--- src/rtl/mem_arb_pkg.sv ---
// mem_arb_pkg: shared types, default window constants and the address-window check
// for mem_arbiter. No ports; imported by mem_arbiter.
// Latency: n/a. Backpressure: n/a.
package mem_arb_pkg;

   // Access sequencer states
   typedef enum logic [1:0] {
      ST_IDLE  = 2'd0,
      ST_ISSUE = 2'd1,
      ST_RESP  = 2'd2,
      ST_ERR   = 2'd3
   } state_t;

   // Which requester owns the access in flight
   typedef enum logic {
      SRC_I = 1'b0,
      SRC_D = 1'b1
   } src_t;

   localparam logic [31:0] BASE_ADDR  = 32'h8002_0000;
   localparam int unsigned MEM_BYTES  = 1048576;
   localparam int unsigned WORD_BYTES = 4;

   // 33-bit compare so a window ending at the top of the 32-bit space cannot wrap.
   function automatic logic addr_in_window(input logic [32:0] addr,
                                           input logic [32:0] base,
                                           input logic [32:0] bytes);
      return (addr >= base) && (addr < (base + bytes));
   endfunction

endpackage

--- src/rtl/mem_arbiter.sv ---
// mem_arbiter: shares the single-port unified memory between instruction fetch and load/store.
// Latency: grant at T, response at T+2 (T+1 for an out-of-window/misaligned request).
// Backpressure: one access in flight; requests are held by the requester until gnt, which only fires in IDLE.
// Ports: clock/reset (sync, active-high); i_* fetch port (req/addr in, gnt/rvalid/rdata/err out);
//        d_* load/store port (req/we/addr/wdata/be in, gnt/rvalid/rdata/err out);
//        mem_* drive the memory instance, mem_data_out returns read data one cycle after issue.
module mem_arbiter #(
   parameter int unsigned DATA_WIDTH = 32,
   parameter int unsigned ADDR_WIDTH = 32,
   parameter logic [31:0] BASE_ADDR  = mem_arb_pkg::BASE_ADDR,
   parameter int unsigned MEM_BYTES  = mem_arb_pkg::MEM_BYTES,
   parameter int unsigned MAX_STREAK = 4
) (
   input  logic                    clock,
   input  logic                    reset,
   input  logic                    i_req,
   input  logic [ADDR_WIDTH-1:0]   i_addr,
   output logic                    i_gnt,
   output logic                    i_rvalid,
   output logic [DATA_WIDTH-1:0]   i_rdata,
   output logic                    i_err,
   input  logic                    d_req,
   input  logic                    d_we,
   input  logic [ADDR_WIDTH-1:0]   d_addr,
   input  logic [DATA_WIDTH-1:0]   d_wdata,
   input  logic [DATA_WIDTH/8-1:0] d_be,
   output logic                    d_gnt,
   output logic                    d_rvalid,
   output logic [DATA_WIDTH-1:0]   d_rdata,
   output logic                    d_err,
   output logic [ADDR_WIDTH-1:0]   mem_address,
   output logic [DATA_WIDTH-1:0]   mem_data_in,
   output logic                    mem_read_write,
   output logic                    mem_enable,
   output logic [DATA_WIDTH/8-1:0] mem_byte_we,
   input  logic [DATA_WIDTH-1:0]   mem_data_out
);
   import mem_arb_pkg::*;

   localparam int unsigned SW = $clog2(MAX_STREAK + 1);
   localparam logic [ADDR_WIDTH-1:0] WORD_MASK = ADDR_WIDTH'(WORD_BYTES - 1);

   state_t                  state;
   src_t                    src_q;
   logic                    we_q;
   logic [SW-1:0]           streak;
   logic [DATA_WIDTH-1:0]   i_rdata_q;
   logic [DATA_WIDTH-1:0]   d_rdata_q;

   logic                    pick_i;
   logic                    pick_d;
   logic                    win_ok;
   logic                    win_we;
   logic [ADDR_WIDTH-1:0]   win_addr;

   // Winner selection. Only evaluated in IDLE and suppressed during reset so no
   // grant can leak out while the block is being cleared.
   always_comb begin
      pick_i = 1'b0;
      pick_d = 1'b0;
      if (!reset && state == ST_IDLE) begin
         if (i_req && (!d_req || streak == SW'(MAX_STREAK)))
            pick_i = 1'b1;
         else if (d_req)
            pick_d = 1'b1;
      end
   end

   assign i_gnt = pick_i;
   assign d_gnt = pick_d;

   // Address check on whichever port is winning. Fetches must be word aligned;
   // data addresses ignore the low bits.
   always_comb begin
      if (pick_i) begin
         win_addr = i_addr;
         win_we   = 1'b0;
         win_ok   = addr_in_window(33'(i_addr), 33'(BASE_ADDR), 33'(MEM_BYTES)) &&
                    ((i_addr & WORD_MASK) == '0);
      end else begin
         win_addr = d_addr;
         win_we   = d_we;
         win_ok   = addr_in_window(33'(d_addr), 33'(BASE_ADDR), 33'(MEM_BYTES));
      end
   end

   // mem_data_out is only valid during RESP, so read data is passed straight
   // through in that cycle and then held in the _q register until the next response.
   assign i_rdata = (state == ST_RESP && src_q == SRC_I) ? mem_data_out : i_rdata_q;
   assign d_rdata = (state == ST_RESP && src_q == SRC_D && !we_q) ? mem_data_out : d_rdata_q;

   always_ff @(posedge clock) begin
      if (reset) begin
         state          <= ST_IDLE;
         src_q          <= SRC_I;
         we_q           <= 1'b0;
         streak         <= '0;
         i_rvalid       <= 1'b0;
         i_err          <= 1'b0;
         i_rdata_q      <= '0;
         d_rvalid       <= 1'b0;
         d_err          <= 1'b0;
         d_rdata_q      <= '0;
         mem_address    <= '0;
         mem_data_in    <= '0;
         mem_read_write <= 1'b0;
         mem_enable     <= 1'b0;
         mem_byte_we    <= '0;
      end else begin
         i_rvalid <= 1'b0;
         i_err    <= 1'b0;
         d_rvalid <= 1'b0;
         d_err    <= 1'b0;

         // Starvation guard: count data grants that overtook a waiting fetch.
         if (pick_i)
            streak <= '0;
         else if (pick_d && i_req) begin
            if (streak != SW'(MAX_STREAK))
               streak <= streak + SW'(1);
         end else if (state == ST_IDLE && !i_req)
            streak <= '0;

         case (state)
            ST_IDLE: begin
               if (pick_i || pick_d) begin
                  src_q <= pick_i ? SRC_I : SRC_D;
                  we_q  <= win_we;
                  if (win_ok) begin
                     state          <= ST_ISSUE;
                     mem_enable     <= 1'b1;
                     mem_address    <= win_addr & ~WORD_MASK;
                     mem_read_write <= ~win_we;
                     mem_byte_we    <= win_we ? d_be : '0;
                     if (pick_d)
                        mem_data_in <= d_wdata;
                  end else begin
                     // Error response goes out in the very next cycle; memory untouched.
                     state <= ST_ERR;
                     if (pick_i) begin
                        i_rvalid  <= 1'b1;
                        i_err     <= 1'b1;
                        i_rdata_q <= '0;
                     end else begin
                        d_rvalid  <= 1'b1;
                        d_err     <= 1'b1;
                        d_rdata_q <= '0;
                     end
                  end
               end
            end
            ST_ISSUE: begin
               state       <= ST_RESP;
               mem_enable  <= 1'b0;
               mem_byte_we <= '0;
               if (src_q == SRC_I)
                  i_rvalid <= 1'b1;
               else begin
                  d_rvalid <= 1'b1;
                  if (we_q)
                     d_rdata_q <= '0;
               end
            end
            ST_RESP: begin
               state <= ST_IDLE;
               if (src_q == SRC_I)
                  i_rdata_q <= mem_data_out;
               else if (!we_q)
                  d_rdata_q <= mem_data_out;
            end
            ST_ERR: begin
               state <= ST_IDLE;
            end
            default: begin
               state <= ST_IDLE;
            end
         endcase
      end
   end

endmodule

--- config.mk ---
export PLATFORM = ihp-sg13g2
export DESIGN_NAME = mem_arbiter
export DESIGN_NICKNAME = d
export VERILOG_FILES = /design/src/rtl/mem_arb_pkg.sv /design/src/rtl/mem_arbiter.sv
export SDC_FILE = /design/constraint.sdc
export NUM_CORES = 1
export LEC_CHECK = 0
export BUFFER_PORTS_ARGS = -buffer_cell sg13g2_buf_2
export CORE_MARGIN = 25
export CORE_UTILIZATION = 57
export CTS_CLUSTER_DIAMETER = 100
export CTS_CLUSTER_SIZE = 5
export DETAILED_ROUTE_END_ITERATION = 6
export PLACE_DENSITY = 0.89
export SLEW_MARGIN = 20
export SYNTH_ARGS = -nofsm -noshare
export SYNTH_HDL_FRONTEND = slang
export SYNTH_SLANG_ARGS = --single-unit
--- constraint.sdc ---
create_clock -name clock -period 3.05 [get_ports clock]
set_clock_uncertainty 0.1 [all_clocks]
set_input_delay 0.4575 -clock clock [delete_from_list [all_inputs] [get_ports clock]]
set_output_delay 0.4575 -clock clock [all_outputs]
set_load 0.005 [all_outputs]
# Word-level counts from Yosys, hierarchy flattened
# Index checks and enable logic that the tools add are counted.
word_totals:
  wordCells: 117
  reg_bits: 143
  out_inout_bits: 140
  in_bits: 137
op_classes:
  n_bitwise: 3
  addsub: 1
  reduce_logical: 32
  magnitude_cmp: 4
  mux: 46
  n_eq_ne: 16
op_table:
  columns: ["op", "count"]
  rows:
  - ["32-bit two-way mux", 14]
  - ["32-bit one-hot mux with 3 select lines", 1]
  - ["32-bit >= comparator, second input constant", 2]
  - ["32-bit < comparator, second input constant", 2]
  - ["32-bit one-hot mux with 2 select lines", 1]
  - ["32-bit logical NOT", 1]
  - ["2-bit inequality test, second input constant", 9]
  - ["1-bit two-way mux", 17]
  - ["4-bit two-way mux", 3]
  - ["1-bit logical AND", 10]
  - ["3-bit two-way mux", 3]
  - ["4-bit one-hot mux with 2 select lines", 1]
  - ["8-bit AND reduction", 1]
  - ["1-bit one-hot mux with 2 select lines", 3]
  - ["2-bit one-hot mux with 3 select lines", 1]
  - ["3-bit AND reduction", 2]
  - ["2-bit nonzero test", 3]
  - ["2-bit OR reduction", 3]
  - ["5-bit AND reduction", 1]
  - ["2-bit == test, second input constant", 2]
  - ["1-bit logical NOT", 4]
  - ["2-bit two-way mux", 2]
  - ["2-bit by 1-bit inequality test with 1-bit output, second input constant", 2]
  - ["2-bit AND reduction", 2]
  - ["9 further kinds", 12]

# Logic depth before layout (Yosys ltp)
# Gate-level depths: netlist (run 1).
logic_depth:
  ltp_word: 10
  mapped_depth: 11
  ltp_nobuf: 6

# Worst setup path after synthesis (run 1)
# No wires, ideal clock.
synth_timing:
  path_type: "input-to-reg"
  start: "in d_addr[26]"
  end: "reg mem_data_in[0]"
  setup_ps: 122
  setup_slack_ps: 1410
  cell_stages: 6
  path_buffers: 1
  t_arrival_ps: 1419
  t_required_ps: 2828
  cell_sequence: "nor4_2 nand4_1 or2_1 nor3_2 buf_8 mux2_1"
synth_between:
  elab_chain_cells: 4
  elab_cells_between_ends: 5
  classes_between: "order compare (2); mux (1); reduce/logical (2)"
synth_lines:
  columns: ["item", "line_no", "text"]
  rows:
  - ["start, declared", "mem_arbiter.sv:24", "input logic [ADDR_WIDTH-1:0] d_addr,"]
  - ["32-bit >= comparator or 32-bit < comparator (tied branches)", "mem_arb_pkg.sv:28", "return (addr >= base) && (addr < (base + bytes));"]
  - ["1-bit logical AND *", "mem_arb_pkg.sv:28", null]
  - ["1-bit two-way mux *", "mem_arbiter.sv:75", "if (pick_i) begin"]
  - ["4-bit AND reduction (no source line) *", null, null]
  - ["end signal, assigned", "mem_arbiter.sv:136", "mem_data_in <= d_wdata;"]
  - ["end, declared", "mem_arbiter.sv:32", "output logic [DATA_WIDTH-1:0] mem_data_in,"]
# Mark *: on every way between the ends. The rest lies on a longest branch, timed or not.
# A chain may end at the register's enable or synchronous reset.

# Worst setup path after layout (run 1)
layout_timing:
  start: "reg state[1]"
  end: "out d_rdata[19]"
layout_between:
  elab_chain_cells: 4
layout_lines:
  columns: ["item", "line_no", "text"]
  rows:
  - ["start, declared", "mem_arbiter.sv:43", "state_t state;"]
  - ["start signal, assigned", "mem_arbiter.sv:94", "state <= ST_IDLE;"]
  - ["start signal, assigned", "mem_arbiter.sv:130", "state <= ST_ISSUE;"]
  - ["start signal, assigned", "mem_arbiter.sv:139", "state <= ST_ERR;"]
  - ["2-bit == test", "mem_arbiter.sv:90", "assign d_rdata = (state == ST_RESP && src_q == SRC_D && !we_q) ? mem_data_out : d_rdata_q;"]
  - ["1-bit logical AND (2 in series)", "mem_arbiter.sv:90", null]
  - ["32-bit two-way mux", "mem_arbiter.sv:90", null]
  - ["end, declared", "mem_arbiter.sv:29", "output logic [DATA_WIDTH-1:0] d_rdata,"]
# Every way passes these cells.

==> flow_metrics.py, run 1 <==
metrics = {
    "status": {
        "outcome": "finished with violations",
        "violations": "max-fanout violations",
    },
    "timing": {
        "worst_pin_slew_ns": 0.444,
        "period_share_pct": 78.6,
        "fanout_violations": 1,
        "relSlewSlack_pct": 82.3,
        "final_max_slew_viol_count": 0,
        "hold_viol": 0,
        "grt_setup_unrepaired": "no",
        "fmax_ghz": 0.417,
        "setup_violations": 0,
        "period_needed_ns": 2.40,
        "fin_setup_tns_ns": 0,
    },
    "drt": {
        "drcViolationCount": 0,
        "drt_iter0_drc": 386,
        "drt_wl_total_um": 36100,
        "ant_nets": 0,
        "vias": 7153,
        "wl_per_cell_um": 28.1,
        "via_per_inst": 5.56,
        "firstDrtPassIters": 4,
    },
    "worst_hold_path": {
        "min_from": "mem_address[24]$_SDFFE_PP0P_",
        "hp-class": "flip-flop to flip-flop",
    },
    "job": {
        "drv_cap": 0,
    },
    "clock_network": {
        "clock_latency_ns": 0.36,
        "clk_pin_slew_ns": 0.02,
        "holdBufCountCts": 0,
        "post-cts-setup-buffers": 0,
        "cts_resized": 0,
        "cts_root_buf": "buf_8",
        "cts_tree": "built",
        "clock_path_buffers": 3,
        "cts-htree-levels": 5,
        "cts_buffers": 49,
        "cts.sinks": 143,
    },
    "worst_setup_path": {
        "crit_slowest_cell": "nor4_1",
        "critPathMaxFanout": 8,
        "crit_path_start": "state[1]$_SDFFE_PP0P_",
        "slowest_delay_ns": 0.38,
        "path_class": "flip-flop to output port",
        "cp_data_required_time_ns": 2.49,
        "crit_path_end_kind": "output port",
        "critPathMostFrequentCell": "buf_2",
        "crit_chain": "inv_1 -> nor4_1 -> buf_2 -> buf_1 -> mux2_1 -> buf_2",
        "critPathBufInv": 4,
        "worstPathArrival_ns": 1.84,
        "rr_startpoint": "state[0]$_SDFFE_PP0P_",
        "crit_family": "buffers and inverters",
        "r2r_setup_slack_ns": 0.92,
        "start_kind": "flip-flop",
    },
    "yosys": {
        "synth_top_area_share_pct": 49.4,
        "synthMostInstantiatedCell": "dfrbpq_1",
        "synth_area_leaders": "dfrbpq_1 (49%), mux2_1 (15%), nor2b_1 (5.6%), a21oi_1 (3.8%), o21ai_1 (3.6%)",
        "ys_seq_area_share_pct": 49.4,
        "syn_area_per_cell_sq_um": 17.9,
        "synth_area_sq_um": 14200,
        "yosysTopAreaCell": "dfrbpq_1",
        "ys_warn_count": 1,
        "ys_types": 31,
        "ys_ff_latch": 143,
        "synthCells": 791,
        "synth_top_flop_cell": "dfrbpq_1",
        "synth_commonest_cells": "dfrbpq_1 (143), mux2_1 (121), nor2b_1 (87)",
    },
    "floorplan": {
        "die_area_sq_um": 43100,
        "core_area_sq_um": 24300,
        "die_w_um": 208,
        "start_util_pct": 58.3,
        "row_count": 41,
        "tap_cells": 0,
        "ioPinCount": 277,
        "die_h_um": 208,
    },
    "global_route": {
        "grt_pass1_wl_um": 53400,
        "gr-total-overflow": 0,
        "antenna_found_initial": 0,
        "grt_max_degree": 17,
        "grt_usage_pct": 10.9,
        "grt_pass1_vias": 7454,
    },
    "layout": {
        "regArea_sq_um": 7010,
        "fill_cells": 936,
        "nNetsFinal": 1411,
        "multi_input_comb_area_sq_um": 6340,
        "layout.cells.non_filler": 1287,
        "area_delta_synth_final_pct": 35.7,
        "drive_gt1_share_pct": 25.7,
        "diodes": 0,
    },
    "place": {
        "placed_cells": 1223,
        "dp_hpwl_um": 28500,
        "gp_congestion": 0.611,
        "io_buffers": 272,
    },
    "power_and_ir_drop": {
        "leakagePower_nw": 473,
        "power.total_w": 0.00536,
        "irDropWorstVdd_mv": 9.74,
        "powerDensity_nw_per_um2": 279,
    },
}
==> sequential cells by signal, summed over array words and instances, names as in the netlist <==
signal          flops
d_rdata_q          32
i_rdata_q          32
mem_data_in        32
mem_address        30
mem_byte_we         4
streak              3
state               2
d_err               1
d_rvalid            1
i_err               1
i_rvalid            1
mem_enable          1
mem_read_write      1
src_q               1
we_q                1
==> worst paths after layout <==
path	cells past startpoint	endpoint
worst min-delay path	1	mem_address[24]$_SDFFE_PP0P_
worst max register to register	10	d_rdata_q[4]$_SDFFE_PP0P_
worst max-delay path	6	d_rdata[19]
worst min register to register	1	mem_address[24]$_SDFFE_PP0P_
==> routing by layer <==
| metal | GRT usage [%] | wire length (um) | part of all wire (%) | vias up |
|---|---|---|---|---|
| Metal5 | 0 | 0 | 0 | - |
| Metal4 | 0.166 | 855 | 2.4 | 0 |
| Metal3 | 16.5 | 15700 | 44 | 157 |
| Metal1 | - | - | - | 3709 |
| Metal2 | 28.2 | 19500 | 54 | 3287 |
==> power breakdown <==
| group | total, W | internal (W) | switching (W) |
|---|---|---|---|
| Clock | 0.00223 | 0.00157 | 0.000664 |
| Sequential | 0.00263 | 0.00261 | 0.0000223 |
| Combinational | 0.000495 | 0.000226 | 0.000268 |
| Total | 0.00536 | 0.00441 | 0.000955 |
==> layout by cell type, fill, tap and decap left out <==
master / synthesis / routed
nand4_1: 3 / 3
inv_1: 18 / 33
or3_1: 2 / 2
nor4_1: 4 / 4
nor2b_2: 2 / 2
nor4_2: 1 / 1
a221oi_1: 3 / 3
nor3_1: 7 / 7
tielo: 1 / 2
dfrbpq_1: 143 / 143
nor2_1: 21 / 21
nor2b_1: 87 / 87
buf_16: 0 / 16
buf_8: 5 / 33
tiehi: 1 / 143
nand2_1: 5 / 5
nand3_1: 51 / 51
a21oi_2: 1 / 1
a21oi_1: 59 / 59
a21o_1: 3 / 3
a22oi_1: 35 / 35
xor2_1: 3 / 3
buf_1: 49 / 91
or2_1: 4 / 4
nor3_2: 3 / 3
buf_2: 17 / 275
and2_1: 16 / 16
nand3b_1: 32 / 32
nand2b_1: 32 / 32
o21ai_1: 56 / 56
mux2_1: 121 / 121
==> stage by stage <==
step                hold WS (ns)  cell area (sq um)  setup slack, ns  util [%]
finish                     0.170              19200            0.653      79.1
detailed placement         0.166              17700            0.750      72.6
floorplan                  0.163              15200             1.41         -
global route               0.158              19200            0.494      79.1
global placement           0.162              17700            0.816      72.6
CTS                        0.151              19200            0.627      79.1
==> cells by family (layout without fill, tap and decap cells) <==
logic type	Yosys count	after routing	synth area share, %
xor+xnor	3	3	0.307
buf+inv	95	448	5.74
compound gates	157	157	10.7
other cells	2	145	0.102
mux	121	121	15.5
simple gates	270	270	18.2
flops	143	143	49.4
==> final cells by class <==
class / count / share of cell area [%]
Sequential cell: 143 / 36.4
Multi-Input combinational cell: 551 / 33.0
Timing Repair Buffer: 366 / 16.4
Clock buffer: 49 / 7.82
Tie cell: 145 / 5.47
Inverter: 18 / 0.509
Clock inverter: 15 / 0.424
No activity file was read; power rests on OpenSTA's default activity.
==> inputs of run 2 (changes only) <==
CORE_UTILIZATION = 53   (was 57)
PLACE_DENSITY = 0.83   (was 0.89)
clock period = 2.5 ns   (was 3.05 ns; I/O delays follow)
==> run 2 against run 1 <==
Effect of this change: the flow still finishes with violations (max-fanout violations); non-clock buffer count up 4; hold slack worse by 0.071 ns; critical endpoint is now d_rdata[15]; critical path depth unchanged; total power up 22%; clock-buffer cell count unchanged; combinational power up 21%; core utilization down 4.4 points; critical path type unchanged; setup slack worse by 0.42 ns; via count down 1.8%; flip-flop and latch count unchanged; sequential share of layout area down 0.099 points; largest cell class unchanged.
==> flow_metrics.py, run 2 (synthesis gave the netlist of run 1 again) <==
metrics = {
    "worst_setup_path": {
        "cp_data_required_time_ns": 2.03,
        "crit_path_start": "state[1]$_SDFFE_PP0P_",
        "rr_startpoint": "streak[2]$_SDFFE_PP0P_",
        "worstPathArrival_ns": 1.79,
        "path_class": "flip-flop to output port",
        "critPathMaxFanout": 8,
        "start_kind": "flip-flop",
        "r2r_setup_slack_ns": 0.47,
        "crit_path_end_kind": "output port",
    },
    "place": {
        "gp_congestion": 0.615,
        "dp_hpwl_um": 28000,
        "placed_cells": 1227,
        "io_buffers": 272,
        "dpl_worst_slack_ns": 0.296,
    },
    "floorplan": {
        "row_count": 42,
        "start_util_pct": 54.9,
        "core_area_sq_um": 25800,
        "die_w_um": 214,
        "tap_cells": 0,
        "ioPinCount": 277,
        "die_area_sq_um": 45600,
        "die_h_um": 214,
    },
    "timing": {
        "relSlewSlack_pct": 82.5,
        "period_share_pct": 90.7,
        "hold_viol": 0,
        "fin_setup_tns_ns": 0,
        "final_max_slew_viol_count": 0,
        "fanout_violations": 1,
        "grt_setup_unrepaired": "no",
        "worst_slack_ns": 0.232,
        "period_needed_ns": 2.27,
        "setup_violations": 0,
        "fmax_ghz": 0.441,
        "worst_pin_slew_ns": 0.438,
    },
    "layout": {
        "reg_top3": "d_rdata_q: 32 flops, i_rdata_q: 32 flops, mem_data_in: 32 flops",
        "final_common_cell": "buf_2",
        "layout.cells.non_filler": 1291,
        "area_delta_synth_final_pct": 36.1,
        "nNetsFinal": 1415,
        "diodes": 0,
        "mostFrequentLayoutCells": "buf_2 (279), dfrbpq_1 (143), tiehi (143)",
        "drive_gt1_share_pct": 26.0,
    },
    "drt": {
        "drt_iter0_drc": 433,
        "ant_nets": 0,
        "drt-metal2-wl_um": 17500,
        "wl_per_cell_um": 26.9,
        "dr_wl_metal3_um": 16400,
        "firstDrtPassIters": 4,
        "drt_wl_total_um": 34700,
        "via_per_inst": 5.44,
        "top_layer_used": "Metal4",
        "drcViolationCount": 0,
        "vias": 7022,
        "wl_metal4_um": 753,
    },
    "job": {
        "drv_cap": 0,
    },
    "clock_network": {
        "clock_path_buffers": 3,
        "post-cts-setup-buffers": 0,
        "cts_root_buf": "buf_8",
        "clock_latency_ns": 0.37,
        "holdBufCountCts": 0,
        "cts-htree-levels": 5,
        "cts_resized": 0,
        "cts_tree": "built",
        "cts.sinks": 143,
        "clk_pin_slew_ns": 0.03,
        "cts_buffers": 49,
    },
    "worst_hold_path": {
        "hp-class": "input port to flip-flop",
        "min_from": "reset",
    },
    "power_and_ir_drop": {
        "irDropWorstVdd_mv": 4.85,
        "powerDensity_nw_per_um2": 340,
        "leakagePower_nw": 553,
    },
    "status": {
        "outcome": "finished with violations",
        "violations": "max-fanout violations",
    },
    "global_route": {
        "grt_pass1_wl_um": 51200,
        "grt_max_degree": 17,
        "grt_usage_pct": 9.83,
        "gr-total-overflow": 0,
        "antenna_found_initial": 0,
        "grt_pass1_vias": 7253,
    },
}
-- run 2: cell count changes in the layout (fill, tap and decap cells not counted) --
cell | before | now
buf_1 | 91 | 90
buf_8 | 33 | 34
buf_2 | 275 | 279
-- run 2: power by group --
group | switching, W | internal, W
clock | 0.000828 | 0.00191
combinational | 0.000323 | 0.000279
sequential | 0.0000256 | 0.00319
total | 0.00118 | 0.00538
-- run 2: per-stage QoR --
step,cell area (sq um),util [%],total power [W],hold slack [ns]
detailed placement,17700,68.5,0.00383,0.164
floorplan,15200,-,0.00358,0.163
finish,19300,74.7,0.00655,0.0986
global route,19300,74.7,0.00675,0.0759
CTS,19300,74.7,0.00657,0.0716
global placement,17700,68.5,0.00382,0.163
-- run 2: layout make-up --
class | count | area, sq um
sequential | 143 | 7010
fill | 1114 | 6540
multi-input combinational | 551 | 6340
timing repair buffer | 370 | 3210
clock buffer | 49 | 1500
tie | 145 | 1050
inverter | 18 | 98.0
clock inverter | 15 | 81.6
-- run 2: layer usage --
layer	up-vias	GRT usage, %
Metal4	0	0
Metal1	3722	-
Metal3	121	16.4
Metal5	-	0
Metal2	3179	23.6
-- run 2: final timing paths --
path                                   to  cells after the start
max reg2reg    d_rdata_q[10]$_SDFFE_PP0P_                      9
min          mem_address[31]$_SDFFE_PP0P_                      2
max                           d_rdata[15]                      6
min reg2reg  mem_address[24]$_SDFFE_PP0P_                      1
-- run 2: worst max-delay path: stages (launching register included) --
cell,delay (ns)
dfrbpq_1,0.24
inv_1,0.05
nor4_1,0.37
buf_2,0.24
buf_1,0.22
mux2_1,0.22
buf_2,0.08
==> inputs of run 3 (changes only) <==
CORE_UTILIZATION = 57   (was 53)
PLACE_DENSITY = 0.89   (was 0.83)
clock period = 2.83 ns   (was 2.5 ns; I/O delays follow)
==> run 3 against run 2 <==
Effect of this change: the flow still finishes with violations (max-fanout violations); non-clock buffer count rose by 1; clock-buffer cell count did not move; critical path depth rose by 1; critical path type unchanged; critical endpoint is now i_rdata[7].
==> flow_metrics.py, run 3 (synthesis gave the netlist of run 1 again) <==
metrics = {
    "worst_setup_path": {
        "slowest_delay_ns": 0.24,
        "crit_chain": "nor2b_1 -> and2_1 -> buf_1 -> buf_2 -> buf_1 -> mux2_1 -> buf_2",
        "crit_path_end_kind": "output port",
        "cp_data_required_time_ns": 2.31,
        "critPathBufInv": 4,
        "crit_family": "buffers and inverters",
        "critPathMaxFanout": 8,
        "worstPathArrival_ns": 1.80,
        "start_kind": "flip-flop",
        "crit_slowest_cell": "dfrbpq_1",
        "path_class": "flip-flop to output port",
    },
    "clock_network": {
        "holdBufCountCts": 0,
        "cts_tree": "built",
        "cts_buffers": 49,
        "cts.sinks": 143,
        "post-cts-setup-buffers": 0,
        "cts_root_buf": "buf_8",
        "clk_pin_slew_ns": 0.02,
        "clock_path_buffers": 3,
        "cts-htree-levels": 5,
        "clock_latency_ns": 0.36,
        "cts_resized": 0,
    },
    "timing": {
        "final_max_slew_viol_count": 0,
        "fin_setup_tns_ns": 0,
        "fanout_violations": 1,
        "setup_violations": 0,
        "period_needed_ns": 2.33,
        "hold_ws_ns": 0.148,
        "fmax_ghz": 0.430,
        "period_share_pct": 82.2,
        "hold_viol": 0,
        "relSlewSlack_pct": 78.8,
        "grt_setup_unrepaired": "no",
        "worst_pin_slew_ns": 0.532,
        "worst_slack_ns": 0.503,
    },
    "drt": {
        "drt_wl_total_um": 36300,
        "ant_nets": 0,
        "dr_wl_metal3_um": 15800,
        "drt_iter0_drc": 548,
        "firstDrtPassIters": 5,
        "wl_metal4_um": 1250,
        "wl_per_cell_um": 28.1,
        "drcViolationCount": 0,
        "via_per_inst": 5.64,
        "vias": 7288,
        "top_layer_used": "Metal4",
        "drt-metal2-wl_um": 19200,
    },
    "layout": {
        "drive_gt1_share_pct": 25.8,
        "final_core_utilization_pct": 79.2,
        "nNetsFinal": 1416,
        "diodes": 0,
        "reg_top3": "d_rdata_q: 32 flops, i_rdata_q: 32 flops, mem_data_in: 32 flops",
        "mostFrequentLayoutCells": "buf_2 (277), dfrbpq_1 (143), tiehi (143)",
        "layout.cells.non_filler": 1292,
        "final_common_cell": "buf_2",
        "area_delta_synth_final_pct": 36.0,
    },
    "status": {
        "outcome": "finished with violations",
        "violations": "max-fanout violations",
    },
    "floorplan": {
        "die_w_um": 208,
        "die_area_sq_um": 43100,
        "start_util_pct": 58.3,
        "tap_cells": 0,
        "core_area_sq_um": 24300,
        "ioPinCount": 277,
        "die_h_um": 208,
        "row_count": 41,
    },
    "power_and_ir_drop": {
        "powerDensity_nw_per_um2": 301,
        "leakagePower_nw": 470,
        "irDropWorstVdd_mv": 3.84,
    },
    "global_route": {
        "grt_usage_pct": 11.0,
        "gr-total-overflow": 0,
        "antenna_found_initial": 0,
        "grt_max_degree": 17,
        "grt_pass1_vias": 7414,
        "grt_pass1_wl_um": 53500,
    },
    "place": {
        "io_buffers": 272,
        "placed_cells": 1228,
        "dpl_worst_slack_ns": 0.653,
        "gp_congestion": 0.621,
        "dp_hpwl_um": 28000,
    },
    "worst_hold_path": {
        "hp-class": "input port to flip-flop",
    },
    "job": {
        "drv_cap": 0,
    },
}
[run 3: changes by cell type in the layout (fill, tap and decap cells not counted)]
cell and delta:
buf_2 -2, buf_8 -1, buf_1 +4
[run 3: path summary, 6_finish.rpt]
path | from | endpoint | slack (ns) | cells after the start
min | mem_data_out[10] | i_rdata_q[10]$_SDFFE_PP0P_ | 0.15 | 3
min reg2reg | mem_address[23]$_SDFFE_PP0P_ | mem_address[23]$_SDFFE_PP0P_ | 0.17 | 1
max reg2reg | state[0]$_SDFFE_PP0P_ | d_rdata_q[11]$_SDFFE_PP0P_ | 0.90 | 8
max | state[1]$_SDFFE_PP0P_ | i_rdata[7] | 0.50 | 7
[run 3: metrics by stage]
step | power (W) | cell area, sq um
after floorplan | 0.00316 | 15200
after global placement | 0.00337 | 17700
after detailed placement | 0.00338 | 17700
after CTS | 0.00582 | 19300
after global routing | 0.00597 | 19300
final | 0.00580 | 19300
[run 3: layout make-up]
class,instances,area [sq um]
tie,145,1050
inverter,18,98.0
timing repair buffer,371,3200
sequential,143,7010
clock buffer,49,1500
multi-input combinational,551,6340
clock inverter,15,81.6
fill,927,5050
[run 3: tightest hold or removal path, cell delays in order]
cell and delay (ns):
buf_2 0.07, nand3b_1 0.04, o21ai_1 0.04
[run 3: power breakdown]
part,switching (W),internal (W)
sequential,0.0000238,0.00282
combinational,0.000292,0.000245
clock,0.000737,0.00169
[run 3: routing by layer]
metal	vias to the layer above	global-route usage, %
Metal5	-	0
Metal4	0	0.155
Metal3	223	16.8
Metal2	3350	28.2
Metal1	3715	-
